### config.mk
export PLATFORM = ihp-sg13g2
export DESIGN_NAME = writeback_unit
export DESIGN_NICKNAME = d
export VERILOG_FILES = /design/src/rtl/cpu16_pkg.sv /design/src/rtl/wb_fifo.sv /design/src/rtl/writeback_unit.sv
export SDC_FILE = /design/constraint.sdc
export NUM_CORES = 1
export LEC_CHECK = 0
export ABC_AREA = 1
export BUFFER_PORTS_ARGS = -buffer_cell sg13g2_buf_4
export CORE_MARGIN = 35
export CORE_UTILIZATION = 45
export DETAILED_ROUTE_END_ITERATION = 7
export PLACE_DENSITY = 0.81
export SLEW_MARGIN = 10
export SYNTH_ARGS = -nofsm -noshare
export SYNTH_HDL_FRONTEND = slang
export SYNTH_HIERARCHICAL = 1
export SYNTH_SLANG_ARGS = --single-unit
export TNS_END_PERCENT = 30
### constraint.sdc
create_clock -name Clock -period 1 [get_ports Clock]
set_input_delay 0.15 -clock Clock [delete_from_list [all_inputs] [get_ports Clock]]
set_output_delay 0.15 -clock Clock [all_outputs]
set_load 0.02 [all_outputs]
### src/rtl/cpu16_pkg.sv
// ============================================================================
// Package : cpu16_pkg
// Brief   : Shared widths, register-address helper and writeback FIFO entry.
// Rev     : 1.0  initial release
// ============================================================================
`default_nettype none

package cpu16_pkg;

  localparam int DATA_W     = 16;
  localparam int NUM_REGS   = 4;
  localparam int REG_AW     = (NUM_REGS > 1) ? $clog2(NUM_REGS) : 1;
  localparam int FIFO_DEPTH = 2;

  typedef struct packed {
    logic [REG_AW-1:0] rd;
    logic [DATA_W-1:0] data;
  } wb_entry_t;

  // Address width for n registers, never narrower than one bit.
  function automatic int addr_w(input int n);
    return (n > 1) ? $clog2(n) : 1;
  endfunction

endpackage

`default_nettype wire

### src/rtl/wb_fifo.sv
// ============================================================================
// Module : wb_fifo
// Brief  : Small in-order buffer for load results awaiting the write port.
// Rev    : 1.0  initial release
// ============================================================================
`default_nettype none

module wb_fifo import cpu16_pkg::*; #(
  parameter  int WIDTH = $bits(wb_entry_t),
  parameter  int DEPTH = cpu16_pkg::FIFO_DEPTH,
  localparam int PW    = (DEPTH > 1) ? $clog2(DEPTH) : 1,
  localparam int CW    = $clog2(DEPTH + 1)
) (
  input  logic             Clock,
  input  logic             Reset_n,
  input  logic             push,
  input  logic [WIDTH-1:0] push_data,
  input  logic             pop,
  output logic [WIDTH-1:0] pop_data,
  output logic             full,
  output logic             empty,
  output logic [CW-1:0]    count
);

  localparam logic [PW-1:0] LAST_PTR = PW'(DEPTH - 1);
  localparam logic [CW-1:0] DEPTH_C  = CW'(DEPTH);

  logic [WIDTH-1:0] mem_q [DEPTH];
  logic [PW-1:0]    wr_ptr_q, wr_ptr_d;
  logic [PW-1:0]    rd_ptr_q, rd_ptr_d;
  logic [CW-1:0]    count_q,  count_d;
  logic             do_push, do_pop;

  assign full     = (count_q == DEPTH_C);
  assign empty    = (count_q == '0);
  assign count    = count_q;
  assign pop_data = mem_q[rd_ptr_q];
  assign do_push  = push && !full;
  assign do_pop   = pop && !empty;

  always_comb begin
    wr_ptr_d = wr_ptr_q;
    rd_ptr_d = rd_ptr_q;
    count_d  = count_q;
    // Pointers wrap explicitly so non-power-of-two depths stay correct.
    if (do_push) wr_ptr_d = (wr_ptr_q == LAST_PTR) ? '0 : wr_ptr_q + 1'b1;
    if (do_pop)  rd_ptr_d = (rd_ptr_q == LAST_PTR) ? '0 : rd_ptr_q + 1'b1;
    case ({do_push, do_pop})
      2'b10:   count_d = count_q + 1'b1;
      2'b01:   count_d = count_q - 1'b1;
      default: count_d = count_q;
    endcase
  end

  always_ff @(posedge Clock or negedge Reset_n) begin
    if (!Reset_n) begin
      wr_ptr_q <= '0;
      rd_ptr_q <= '0;
      count_q  <= '0;
    end else begin
      wr_ptr_q <= wr_ptr_d;
      rd_ptr_q <= rd_ptr_d;
      count_q  <= count_d;
    end
  end

  // Payload storage carries no reset; validity is tracked by count_q alone.
  always_ff @(posedge Clock) begin
    if (do_push) mem_q[wr_ptr_q] <= push_data;
  end

endmodule

`default_nettype wire

### src/rtl/writeback_unit.sv
// ============================================================================
// Module : writeback_unit
// Brief  : Arbitrates ALU and load results onto the register-file write port
//          and tracks outstanding loads per destination register.
// Config : WB_BYPASS_EN - load result goes straight to the write port when
//          the buffer is empty and the ALU is idle.
// Rev    : 1.0  initial release
// ============================================================================
`default_nettype none

module writeback_unit import cpu16_pkg::*; #(
  parameter  int DATA_W     = cpu16_pkg::DATA_W,
  parameter  int NUM_REGS   = cpu16_pkg::NUM_REGS,
  parameter  int FIFO_DEPTH = cpu16_pkg::FIFO_DEPTH,
  localparam int AW         = addr_w(NUM_REGS),
  localparam int CW         = $clog2(FIFO_DEPTH + 1)
) (
  input  logic                Clock,
  input  logic                Reset_n,
  input  logic                AluValid,
  input  logic [AW-1:0]       AluRd,
  input  logic [DATA_W-1:0]   AluData,
  input  logic                MemValid,
  input  logic [AW-1:0]       MemRd,
  input  logic [DATA_W-1:0]   MemData,
  output logic                MemReady,
  input  logic                LoadIssue,
  input  logic [AW-1:0]       LoadIssueRd,
  output logic [NUM_REGS-1:0] Pending,
  output logic                RegWrite,
  output logic [AW-1:0]       RD,
  output logic [DATA_W-1:0]   WriteData,
  output logic                WawErr
);

  localparam int            EW      = AW + DATA_W;
  localparam logic [CW-1:0] DEPTH_C = CW'(FIFO_DEPTH);

  logic                reg_write_q, reg_write_d;
  logic [AW-1:0]       rd_q,        rd_d;
  logic [DATA_W-1:0]   wdata_q,     wdata_d;
  logic                waw_q,       waw_d;
  logic [NUM_REGS-1:0] pending_q,   pending_d;

  logic              mem_accept, bypass;
  logic              fifo_push, fifo_pop, fifo_full, fifo_empty;
  logic [EW-1:0]     fifo_head;
  logic [CW-1:0]     fifo_count;
  logic [AW-1:0]     head_rd;
  logic [DATA_W-1:0] head_data;

  assign MemReady   = (fifo_count < DEPTH_C);
  assign mem_accept = MemValid && MemReady;

`ifdef WB_BYPASS_EN
  assign bypass = mem_accept && fifo_empty && !AluValid;
`else
  assign bypass = 1'b0;
`endif

  assign fifo_push = mem_accept && !bypass && !fifo_full;
  assign fifo_pop  = !AluValid && !fifo_empty;
  assign head_rd   = fifo_head[EW-1 -: AW];
  assign head_data = fifo_head[DATA_W-1:0];

  wb_fifo #(
    .WIDTH (EW),
    .DEPTH (FIFO_DEPTH)
  ) u_fifo (
    .Clock     (Clock),
    .Reset_n   (Reset_n),
    .push      (fifo_push),
    .push_data ({MemRd, MemData}),
    .pop       (fifo_pop),
    .pop_data  (fifo_head),
    .full      (fifo_full),
    .empty     (fifo_empty),
    .count     (fifo_count)
  );

  always_comb begin
    reg_write_d = 1'b0;
    rd_d        = rd_q;
    wdata_d     = wdata_q;
    pending_d   = pending_q;
    if (AluValid) begin
      reg_write_d = 1'b1;
      rd_d        = AluRd;
      wdata_d     = AluData;
    end else if (fifo_pop) begin
      reg_write_d        = 1'b1;
      rd_d               = head_rd;
      wdata_d            = head_data;
      pending_d[head_rd] = 1'b0;
    end else if (bypass) begin
      reg_write_d      = 1'b1;
      rd_d             = MemRd;
      wdata_d          = MemData;
      pending_d[MemRd] = 1'b0;
    end
    // Applied after the clear so a same-cycle issue keeps the register pending.
    if (LoadIssue) pending_d[LoadIssueRd] = 1'b1;
  end

  assign waw_d = AluValid && pending_q[AluRd];

  always_ff @(posedge Clock or negedge Reset_n) begin
    if (!Reset_n) begin
      reg_write_q <= 1'b0;
      rd_q        <= '0;
      wdata_q     <= '0;
      waw_q       <= 1'b0;
      pending_q   <= '0;
    end else begin
      reg_write_q <= reg_write_d;
      rd_q        <= rd_d;
      wdata_q     <= wdata_d;
      waw_q       <= waw_d;
      pending_q   <= pending_d;
    end
  end

  assign RegWrite  = reg_write_q;
  assign RD        = rd_q;
  assign WriteData = wdata_q;
  assign WawErr    = waw_q;
  assign Pending   = pending_q;

endmodule

`default_nettype wire

==> results.py, run 1 <==
metrics = {
    "power_and_ir_drop": {
        "clkPwrFrac": 0.168,
        "combinationalPowerShare": 0.348,
        "powerDensity_nw_per_um2": 1358,
        "p_switching_w": 0.003149,
        "power_w": 0.01137,
        "vdd_ir_drop_max_mv": 13.20,
        "leakagePower_nw": 342.9,
        "power.internal_w": 0.008219,
        "switching_share": 0.2770,
        "power_frac_seq": 0.484,
    },
    "drt": {
        "drc": 0,
        "viasPerCell": 5.889,
        "via_count": 3068,
        "routed_wl_mm": 14.63,
        "wl_per_cell_um": 28.07,
        "first_pass_iters": 4,
        "first_iter_violations": 131,
        "antenna_left": 0,
    },
    "sta": {
        "period_minus_slack_ps": 1072,
        "skew_ps": 6.602,
        "fin_ws_ps": -72.36,
        "slew_headroom": 0.9085,
        "rsz0062_at_grt": "true",
        "final_max_slew_viol_count": 0,
        "final-setup-viol-count": 36,
        "fmax_ghz": 0.9325,
        "worst_pin_slew_ps": 229.5,
        "finalCritPeriodShare": 1.072,
        "timing.hold.ws_ps": 18.43,
        "drv_fanout": 1,
        "finalHoldViolCount": 0,
    },
    "die": {
        "ios": 68,
        "core_area_um2": 12520,
        "start_util": 0.4713,
        "fp.dieH_um": 184.5,
        "die_w_um": 184.5,
        "num_rows": 29,
        "nWellTaps": 0,
        "dieArea_um2": 34050,
    },
    "placed_design": {
        "dpl-instance-area_um2": 7154,
        "place.gp.congestion": 0.5526,
        "post-dp-hpwl_mm": 10.09,
        "portBuffers": 67,
    },
    "clock_network": {
        "cts_buffer_depth": 2,
        "clock_latency_ps": 330,
        "htree_levels": 4,
        "cts_root_buf": "buf_4",
        "cts_num_sinks": 64,
        "cts-buffers-inserted": 17,
        "clk_pin_slew_ps": 30,
        "cts_tree": "done",
    },
    "finish": {
        "n_antenna_cell": 0,
        "layout-area-overhead-vs-synth_pct": 41.87,
        "drive_gt1_frac": 0.3148,
        "final_util": 0.6686,
        "postLayoutCellArea_um2": 8373,
        "nets": 566,
    },
    "global_route": {
        "track_usage": 0.05153,
        "grt_overflow": 0,
        "grt_max_degree": 17,
        "antenna_found_initial": 0,
        "grt_pass1_vias": 2921,
        "grt_pass1_wl_mm": 19.49,
    },
    "synthesis": {
        "synthCells": 346,
        "syn-cell-area_um2": 5902,
        "synth_area_leaders": "dfrbpq_1 (53%), nand2_1 (15%), nand4_1 (6.6%), mux2_1 (5.5%), nand3_1 (4.6%)",
        "syn_area_per_cell_um2": 17.06,
        "yosysTopAreaCellShare": 0.5312,
        "yosys_warnings": 4,
        "ys_types": 23,
        "synth_top_area_cell": "dfrbpq_1",
        "synth-seq-cells": 64,
        "ys_seq_area_frac": 0.5312,
    },
    "setup_path": {
        "critPathKind": "register to register",
        "critPathMaxFanout": 8,
        "worst_setup_path_end_kind": "register",
        "start_kind": "register",
        "r2r_cells": 10,
        "critPathRequiredTime_ps": 1200,
        "arrival_ps": 1270,
    },
    "min_path": {
        "min_delay_path_depth": 3,
        "hp-class": "input pin to register",
    },
    "run_status": {
        "violations": "max-fanout violations, negative setup slack",
        "run_status": "finished, violations left",
    },
    "job": {
        "cap_violations": 0,
    },
}
[worst paths after layout]
check / from / end / slack [ps]
min in group asynchronous: Reset_n / WriteData[2]$_DFFE_PN0P_ / 40
hold reg to reg: u_fifo/mem_q[0][11]$_DFFE_PP_ / u_fifo/mem_q[0][11]$_DFFE_PP_ / 290
setup / recovery: u_fifo/count[0]$_DFFE_PN0P_ / u_fifo/mem_q[0][16]$_DFFE_PP_ / -70
hold / removal: AluData[15] / WriteData[15]$_DFFE_PN0P_ / 20
setup reg to reg: u_fifo/count[0]$_DFFE_PN0P_ / u_fifo/mem_q[0][16]$_DFFE_PP_ / -70
max in group asynchronous: Reset_n / WriteData[11]$_DFFE_PN0P_ / 670
[Yosys cell counts (all sizes together)]
| master | number |
|---|---|
| nor2 | 6 |
| tiehi | 1 |
| buf | 24 |
| nor2b | 3 |
| mux2 | 18 |
| nand2 | 139 |
| xnor2 | 1 |
| nand4 | 36 |
| a21oi | 3 |
| nand2b | 1 |
| nor3 | 1 |
| xor2 | 1 |
| nand3 | 30 |
| dfrbpq | 64 |
| inv | 17 |
| o21ai | 1 |
[area by class of cell]
type                       count  area [um2]
clock buffer                  17       391.9
fill                         550        4150
inverter                      17       105.2
multi-input combinational    240        2324
sequential                    64        3139
tie                           36       261.3
timing repair buffer         147        2152
[metal layers]
layer | GRT usage | wire length, um | vias to the layer above
Metal2 | 0.1312 | 7912 | 1444
Metal3 | 0.08025 | 6015 | 105
Metal4 | 0 | 666 | 4
Metal5 | 0 | 33 | -
Metal1 | - | - | 1515
[metrics by stage]
stage | worst slack, ps | setup TNS, ps | instances
finish | -72.36 | -1049 | 521
global route | -104.6 | -2477 | 521
detailed placement | -73.74 | -965.8 | 470
CTS | 3.701 | 0 | 499
floorplan | 16.91 | 0 | 381
global placement | -0.3264 | -0.3264 | 470
[cell usage in the layout, fill, tap and decap left out]
| cell | n |
|---|---|
| tiehi | 36 |
| buf_1 | 25 |
| dfrbpq_2 | 2 |
| nand2_2 | 42 |
| inv_4 | 2 |
| nor2_1 | 4 |
| nand2_1 | 97 |
| nor2b_2 | 1 |
| nand3_1 | 30 |
| buf_4 | 73 |
| inv_2 | 1 |
| nor2_2 | 2 |
| dlygate4sd3_1 | 26 |
| nor3_2 | 1 |
| xnor2_1 | 1 |
| nand4_1 | 36 |
| buf_16 | 5 |
| nor2b_1 | 2 |
| dfrbpq_1 | 62 |
| mux2_1 | 18 |
| xor2_1 | 1 |
| a21oi_1 | 3 |
| o21ai_1 | 1 |
| buf_8 | 23 |
| inv_1 | 14 |
| nand2b_1 | 1 |
| buf_2 | 12 |
[sequential cells by signal, indices dropped and copies added (netlist names)]
signal and cells:
WriteData 16, u_fifo/count 2, u_fifo/wr_ptr_q 1, RegWrite 1, WawErr 1, u_fifo/mem_q 36
RD 2, Pending 4, u_fifo/rd_ptr_q 1
[power by group through the flow]
stage	Sequential (W)	Combinational [W]	Clock, W
after floorplan	0.00553	0.00214	0
after global placement	0.00542	0.00317	0
after detailed placement	0.00546	0.00326	0
after CTS	0.00544	0.00333	0.00192
after global routing	0.00559	0.00430	0.00204
final	0.00551	0.00395	0.00191
[repair_timing]
item / in CTS / in global routing
hold endpoints to repair: 12 / 20
gates resized for setup: 7 / 47
pin swaps: 4 / 33
setup buffers: 2 / 6
hold buffers: 10 / 16
setup endpoints to repair: 40 / 56
[critical path, cell delays in order, from the launching register on]
cell      delay [ps]
dfrbpq_2         200
inv_4             30
nand2_2           40
inv_2             40
nor3_2           100
buf_2            120
nand3_1          110
buf_4            130
buf_16            90
nand2_2           30
nand2_1           70
[cells by family after synthesis]
family          share of synthesized area
flops                              0.5312
other cells                      0.001230
buf+inv                           0.09038
mux                               0.05533
compound gates                   0.006148
xor+xnor                         0.004919
simple gates                       0.3108
Note: power is estimated with default switching activity, not from simulation.
==> run 2: changes to the inputs <==
CORE_UTILIZATION = 40   (was 45)
PLACE_DENSITY = 0.74   (was 0.81)
==> run 2 against run 1 <==
  * Non-clock buffer count up 13
  * Maximum frequency increased by 0.57%
  * Sequential share of layout area down 0.49 points
  * The flow still finishes with violations (max-fanout violations, negative setup slack)
  * Flip-flop and latch count did not move
  * Sequential power barely moved
  * Critical path depth is the same
==> results.py, run 2 (synthesis results as in run 1) <==
metrics = {
    "run_status": {
        "run_status": "finished, violations left",
        "violations": "max-fanout violations, negative setup slack",
    },
    "clock_network": {
        "cts_num_sinks": 64,
        "cts_buffer_depth": 2,
        "cts_tree": "done",
        "cts_root_buf": "buf_4",
        "clk_pin_slew_ps": 30,
        "clock_latency_ps": 330,
        "cts-buffers-inserted": 17,
        "htree_levels": 4,
    },
    "finish": {
        "postLayoutCellArea_um2": 8484,
        "final_common_cell": "nand2_1",
        "layout.cells.non_filler": 534,
        "largest_register_ffs": 36,
        "drive_gt1_frac": 0.3390,
        "nets": 579,
        "layout-area-overhead-vs-synth_pct": 43.74,
        "largest_register": "u_fifo/mem_q",
        "n_antenna_cell": 0,
        "mostFrequentLayoutCells": "nand2_1 (83), buf_4 (71), dfrbpq_1 (62)",
    },
    "setup_path": {
        "r2r_cells": 10,
        "critPathKind": "register to register",
        "critPathMaxFanout": 8,
        "startpoint": "u_fifo/count[0]$_DFFE_PN0P_",
        "start_kind": "register",
        "critPathRequiredTime_ps": 1210,
        "r2r-start": "u_fifo/count[0]$_DFFE_PN0P_",
        "ff2ff_setup_slack_ps": -70,
        "worst_setup_path_end_kind": "register",
        "crit_end": "u_fifo/mem_q[1][16]$_DFFE_PP_",
        "r2r-end": "u_fifo/mem_q[1][16]$_DFFE_PP_",
        "arrival_ps": 1280,
    },
    "die": {
        "die_w_um": 191.5,
        "fp.dieH_um": 191.5,
        "ios": 68,
        "dieArea_um2": 36660,
        "core_area_um2": 14170,
        "start_util": 0.4164,
        "num_rows": 31,
        "nWellTaps": 0,
    },
    "power_and_ir_drop": {
        "leakagePower_nw": 438.4,
        "vdd_ir_drop_max_mv": 16.65,
        "powerDensity_nw_per_um2": 1340,
    },
    "placed_design": {
        "placedCellCount": 476,
        "dpl-instance-area_um2": 7216,
        "post-dp-hpwl_mm": 10.20,
        "place.gp.congestion": 0.5048,
        "post-place-ws_ps": -48.54,
        "portBuffers": 67,
    },
    "sta": {
        "fin_ws_ps": -66.24,
        "worst_pin_slew_ps": 207.7,
        "rsz0062_at_grt": "true",
        "period_minus_slack_ps": 1066,
        "finalHoldViolCount": 0,
        "slew_headroom": 0.9172,
        "finalCritPeriodShare": 1.066,
        "fmax_ghz": 0.9379,
        "final_max_slew_viol_count": 0,
        "final-setup-viol-count": 38,
        "skew_ps": 4.291,
        "drv_fanout": 1,
    },
    "drt": {
        "antenna_left": 0,
        "viasPerCell": 5.390,
        "via_count": 2878,
        "routed_wl_mm": 13.33,
        "first_pass_iters": 4,
        "wl_per_cell_um": 24.97,
        "drc": 0,
        "first_iter_violations": 115,
    },
    "global_route": {
        "track_usage": 0.04868,
        "grt_pass1_vias": 3041,
        "grt_pass1_wl_mm": 20.12,
        "grt_max_degree": 17,
        "antenna_found_initial": 0,
        "grt_overflow": 0,
    },
    "job": {
        "cap_violations": 0,
    },
    "min_path": {
        "hp-class": "input pin to register",
    },
}
run 2: cell types whose count changed in the layout (fill, tap and decap cells not counted):
cell	before	now
buf_4	73	71
nand2_1	97	83
nor2_1	4	3
dlygate4sd3_1	26	25
nor2_2	2	3
buf_1	25	37
nand2_2	42	56
buf_16	5	2
buf_8	23	29
buf_2	12	13
run 2: stage by stage:
step | power [W] | TNS (ps) | utilization | hold WS, ps
after floorplan | 0.007663 | 0 | - | 247.0
after global placement | 0.008725 | -176.1 | 0.5091 | 275.4
after detailed placement | 0.008836 | -690.5 | 0.5091 | 279.3
after CTS | 0.01101 | -408.5 | 0.5730 | 1.396
after global routing | 0.01198 | -3113 | 0.5986 | 2.647
final | 0.01137 | -1356 | 0.5986 | 13.87
run 2: layout make-up:
type | instances | area, um2
inverters | 17 | 105.2
fillers | 682 | 5690
repair buffers | 160 | 2208
clock buffers | 17 | 391.9
flip-flops and latches | 64 | 3139
multi-input cells | 240 | 2379
tie cells | 36 | 261.3
run 2: what timing repair did:
| item | CTS | global route |
|---|---|---|
| hold buffers | 20 | 5 |
| resized for setup | 15 | 53 |
| pin swaps | 15 | 7 |
| endpoints found under the hold margin | 27 | 5 |
| endpoints found under the setup margin | 34 | 55 |
| setup buffers | 15 | 3 |
run 2: worst min-delay path by stage:
stage | start | slack [ps] | cells past startpoint | endpoint
floorplan | Reset_n | 250 | 0 | Pending[0]$_DFF_PN0_
global placement | u_fifo/mem_q[0][14]$_DFFE_PP_ | 280 | 2 | u_fifo/mem_q[0][14]$_DFFE_PP_
detailed placement | u_fifo/mem_q[1][2]$_DFFE_PP_ | 280 | 2 | u_fifo/mem_q[1][2]$_DFFE_PP_
CTS | LoadIssueRd[0] | 1 | 3 | Pending[3]$_DFF_PN0_
global route | AluData[11] | 3 | 3 | WriteData[11]$_DFFE_PN0P_
finish | AluData[3] | 10 | 3 | WriteData[3]$_DFFE_PN0P_
run 2: worst max-delay path, cell delays in order, from the launching register on:
cell and delay (ps):
dfrbpq_2 200, inv_4 30, nand2_2 40, inv_2 40, nor3_2 100, buf_8 110
nand3_1 100, buf_2 130, buf_8 100, nand2_2 40, nand2_2 50
run 2: per-layer routing:
metal   global-route usage  vias up  wire length [um]
Metal3             0.07804       28              5914
Metal4                   0        0               214
Metal2              0.1210     1309              7203
Metal5                   0        -                 0
Metal1                   -     1541                 -
run 2: power by group:
| part | internal [W] | total, W | switching [W] |
|---|---|---|---|
| clock | 0.00120 | 0.00188 | 0.000681 |
| combinational | 0.00210 | 0.00401 | 0.00191 |
| sequential | 0.00499 | 0.00548 | 0.000486 |
| total | 0.00829 | 0.0114 | 0.00307 |
==> run 3: changes to the inputs <==
GPL_TIMING_DRIVEN = 0   (was unset)
==> run 3 against run 2 <==
  * Via count up 10%
  * Routed wire length is 20% higher
  * Die area did not move
  * Largest power group unchanged
  * Sequential share of layout area decreased by 3.2 points
  * Cell area is 9.6% higher
  * Power is 12% higher
  * First-iteration DRC count grew 20%
  * The flow still finishes with violations (max-fanout violations, negative setup slack)
  * Hold slack got worse by 5.8 ps
  * Critical path type unchanged
  * Flip-flop and latch count is the same
  * Clock power hardly changed
  * Maximum frequency shrank 10%
  * Non-clock buffer count rose by 18
==> results.py, run 3 (synthesis results as in run 1) <==
metrics = {
    "die": {
        "core_area_um2": 14170,
        "dieArea_um2": 36660,
        "num_rows": 31,
        "start_util": 0.4164,
        "nWellTaps": 0,
        "fp.dieH_um": 191.5,
        "die_w_um": 191.5,
        "ios": 68,
    },
    "run_status": {
        "run_status": "finished, violations left",
        "violations": "max-fanout violations, negative setup slack",
    },
    "global_route": {
        "grt_max_degree": 17,
        "track_usage": 0.05784,
        "grt_pass1_vias": 3325,
        "antenna_found_initial": 0,
        "grt_overflow": 0,
        "grt_pass1_wl_mm": 23.35,
    },
    "setup_path": {
        "max_stage_delay_ps": 220,
        "r2r-start": "u_fifo/wr_ptr_q$_DFFE_PN0P_",
        "slowest_stage": "dfrbpq_1",
        "ff2ff_setup_slack_ps": -190,
        "r2r_cells": 9,
        "path_cells": "inv_4 > buf_1 > nand3_1 > buf_4 > buf_16 > buf_16 > buf_16 > nand2_2 > nand2_2",
        "crit_buf_inv": 6,
        "crit_top_cell": "buf_16",
        "critPathMaxFanout": 8,
        "arrival_ps": 1410,
        "start_kind": "register",
        "critPathKind": "register to register",
        "worst_setup_path_end_kind": "register",
        "r2r-end": "u_fifo/mem_q[0][16]$_DFFE_PP_",
        "critPathRequiredTime_ps": 1220,
        "path_delay_family": "buffers and inverters",
    },
    "drt": {
        "via_count": 3179,
        "drc": 0,
        "top_layer_used": "Metal5",
        "wl_per_cell_um": 29.04,
        "wl_metal4_um": 774,
        "metal2_length_mm": 8.722,
        "metal3WireLength_mm": 6.528,
        "first_iter_violations": 138,
        "antenna_left": 0,
        "routed_wl_mm": 16.03,
        "first_pass_iters": 4,
        "viasPerCell": 5.759,
    },
    "clock_network": {
        "cts_num_sinks": 64,
        "cts_tree": "done",
        "htree_levels": 4,
        "cts_root_buf": "buf_4",
        "cts_buffer_depth": 2,
        "cts-buffers-inserted": 17,
        "clock_latency_ps": 340,
        "clk_pin_slew_ps": 30,
    },
    "power_and_ir_drop": {
        "power_w": 0.01268,
        "vdd_ir_drop_max_mv": 35.64,
        "powerDensity_nw_per_um2": 1363,
        "leakagePower_nw": 409.4,
    },
    "sta": {
        "drv_fanout": 1,
        "skew_ps": 3.654,
        "worst_pin_slew_ps": 250.0,
        "fmax_ghz": 0.8398,
        "slew_headroom": 0.9003,
        "timing.hold.ws_ps": 8.098,
        "rsz0062_at_grt": "true",
        "final-setup-viol-count": 56,
        "fin_setup_tns_ps": -5931,
        "period_minus_slack_ps": 1191,
        "fin_ws_ps": -190.8,
        "finalCritPeriodShare": 1.191,
        "finalHoldViolCount": 0,
        "final_max_slew_viol_count": 0,
    },
    "finish": {
        "seqCellArea_um2": 3141,
        "layout-area-overhead-vs-synth_pct": 57.61,
        "drive_gt1_frac": 0.3786,
        "multi_input_area_um2": 2362,
        "fillCellCount": 628,
        "final_common_cell": "nand2_1",
        "nets": 597,
        "postLayoutCellArea_um2": 9302,
        "n_antenna_cell": 0,
        "mostFrequentLayoutCells": "nand2_1 (91), buf_4 (73), dfrbpq_1 (61)",
        "largest_register_ffs": 36,
        "largest_register": "u_fifo/mem_q",
    },
    "min_path": {
        "hp-class": "input pin to register",
        "min_delay_path_depth": 3,
        "worst_hold_startpoint": "LoadIssueRd[0]",
        "hold_end": "Pending[1]$_DFF_PN0_",
    },
    "placed_design": {
        "dpl-instance-area_um2": 7347,
        "post-dp-hpwl_mm": 11.19,
        "place.gp.congestion": 0.5025,
        "portBuffers": 67,
    },
    "job": {
        "cap_violations": 0,
    },
}
-- run 3: changes by cell type in the layout (fill, tap and decap cells not counted), moves of 2 or more --
cell,change
buf_16,+13
nand2_2,-8
dlygate4sd3_1,+2
buf_4,+2
buf_2,+4
nand2_1,+8
buf_1,-13
nor2_2,+2
inv_2,+2
buf_8,+10
inv_1,-2
nor2_1,-2
-- run 3: worst reg2reg max path: cells and delay by family, from the launching register on --
family	cells	stage delay [ps]
and+or+nand+nor	3	270
buffers and inverters	6	600
DFF	1	220
-- run 3: through the flow --
stage | cells | worst slack, ps | utilization
after floorplan | 381 | 16.91 | -
after global placement | 448 | -93.17 | 0.5035
after detailed placement | 477 | -575.0 | 0.5183
after CTS | 539 | -133.7 | 0.6317
after global routing | 552 | -245.9 | 0.6563
final | 552 | -190.8 | 0.6563
-- run 3: worst max path at each step --
stage,startpoint,to,slack (ps),cells past startpoint
after floorplan,u_fifo/count[0]$_DFFE_PN0P_,u_fifo/wr_ptr_q$_DFFE_PN0P_,20,9
after global placement,u_fifo/count[1]$_DFFE_PN0P_,u_fifo/mem_q[0][17]$_DFFE_PP_,-90,8
after detailed placement,u_fifo/count[1]$_DFFE_PN0P_,u_fifo/wr_ptr_q$_DFFE_PN0P_,-570,10
after CTS,u_fifo/count[0]$_DFFE_PN0P_,u_fifo/wr_ptr_q$_DFFE_PN0P_,-130,11
after global routing,u_fifo/wr_ptr_q$_DFFE_PN0P_,u_fifo/mem_q[0][16]$_DFFE_PP_,-250,9
final,u_fifo/wr_ptr_q$_DFFE_PN0P_,u_fifo/mem_q[0][16]$_DFFE_PP_,-190,9
-- run 3: power breakdown --
| part | internal [W] | switching, W | total [W] |
|---|---|---|---|
| Combinational | 0.00300 | 0.00232 | 0.00531 |
| Sequential | 0.00500 | 0.000464 | 0.00546 |
| Clock | 0.00120 | 0.000700 | 0.00190 |
-- run 3: layer usage --
layer	GRT usage	vias to the layer above
Metal5	0	-
Metal4	0.001427	2
Metal3	0.08570	120
Metal2	0.1512	1472
Metal1	-	1585
-- run 3: timing repair --
action | 4_1_cts | 5_1_grt
endpoints found under the hold margin | 31 | 7
gates resized for setup | 94 | 34
setup buffers | 23 | 13
pin swaps | 14 | 30
setup endpoints to repair | 62 | 60
hold buffers | 22 | 5
-- run 3: cell type report --
cell class	count	area share
multi-input cells	240	0.2539
flip-flops and latches	64	0.3376
inverters	17	0.01170
clock buffers	17	0.04213
repair buffers	154	0.2674
tie cells	36	0.02809
plain buffers	24	0.05910
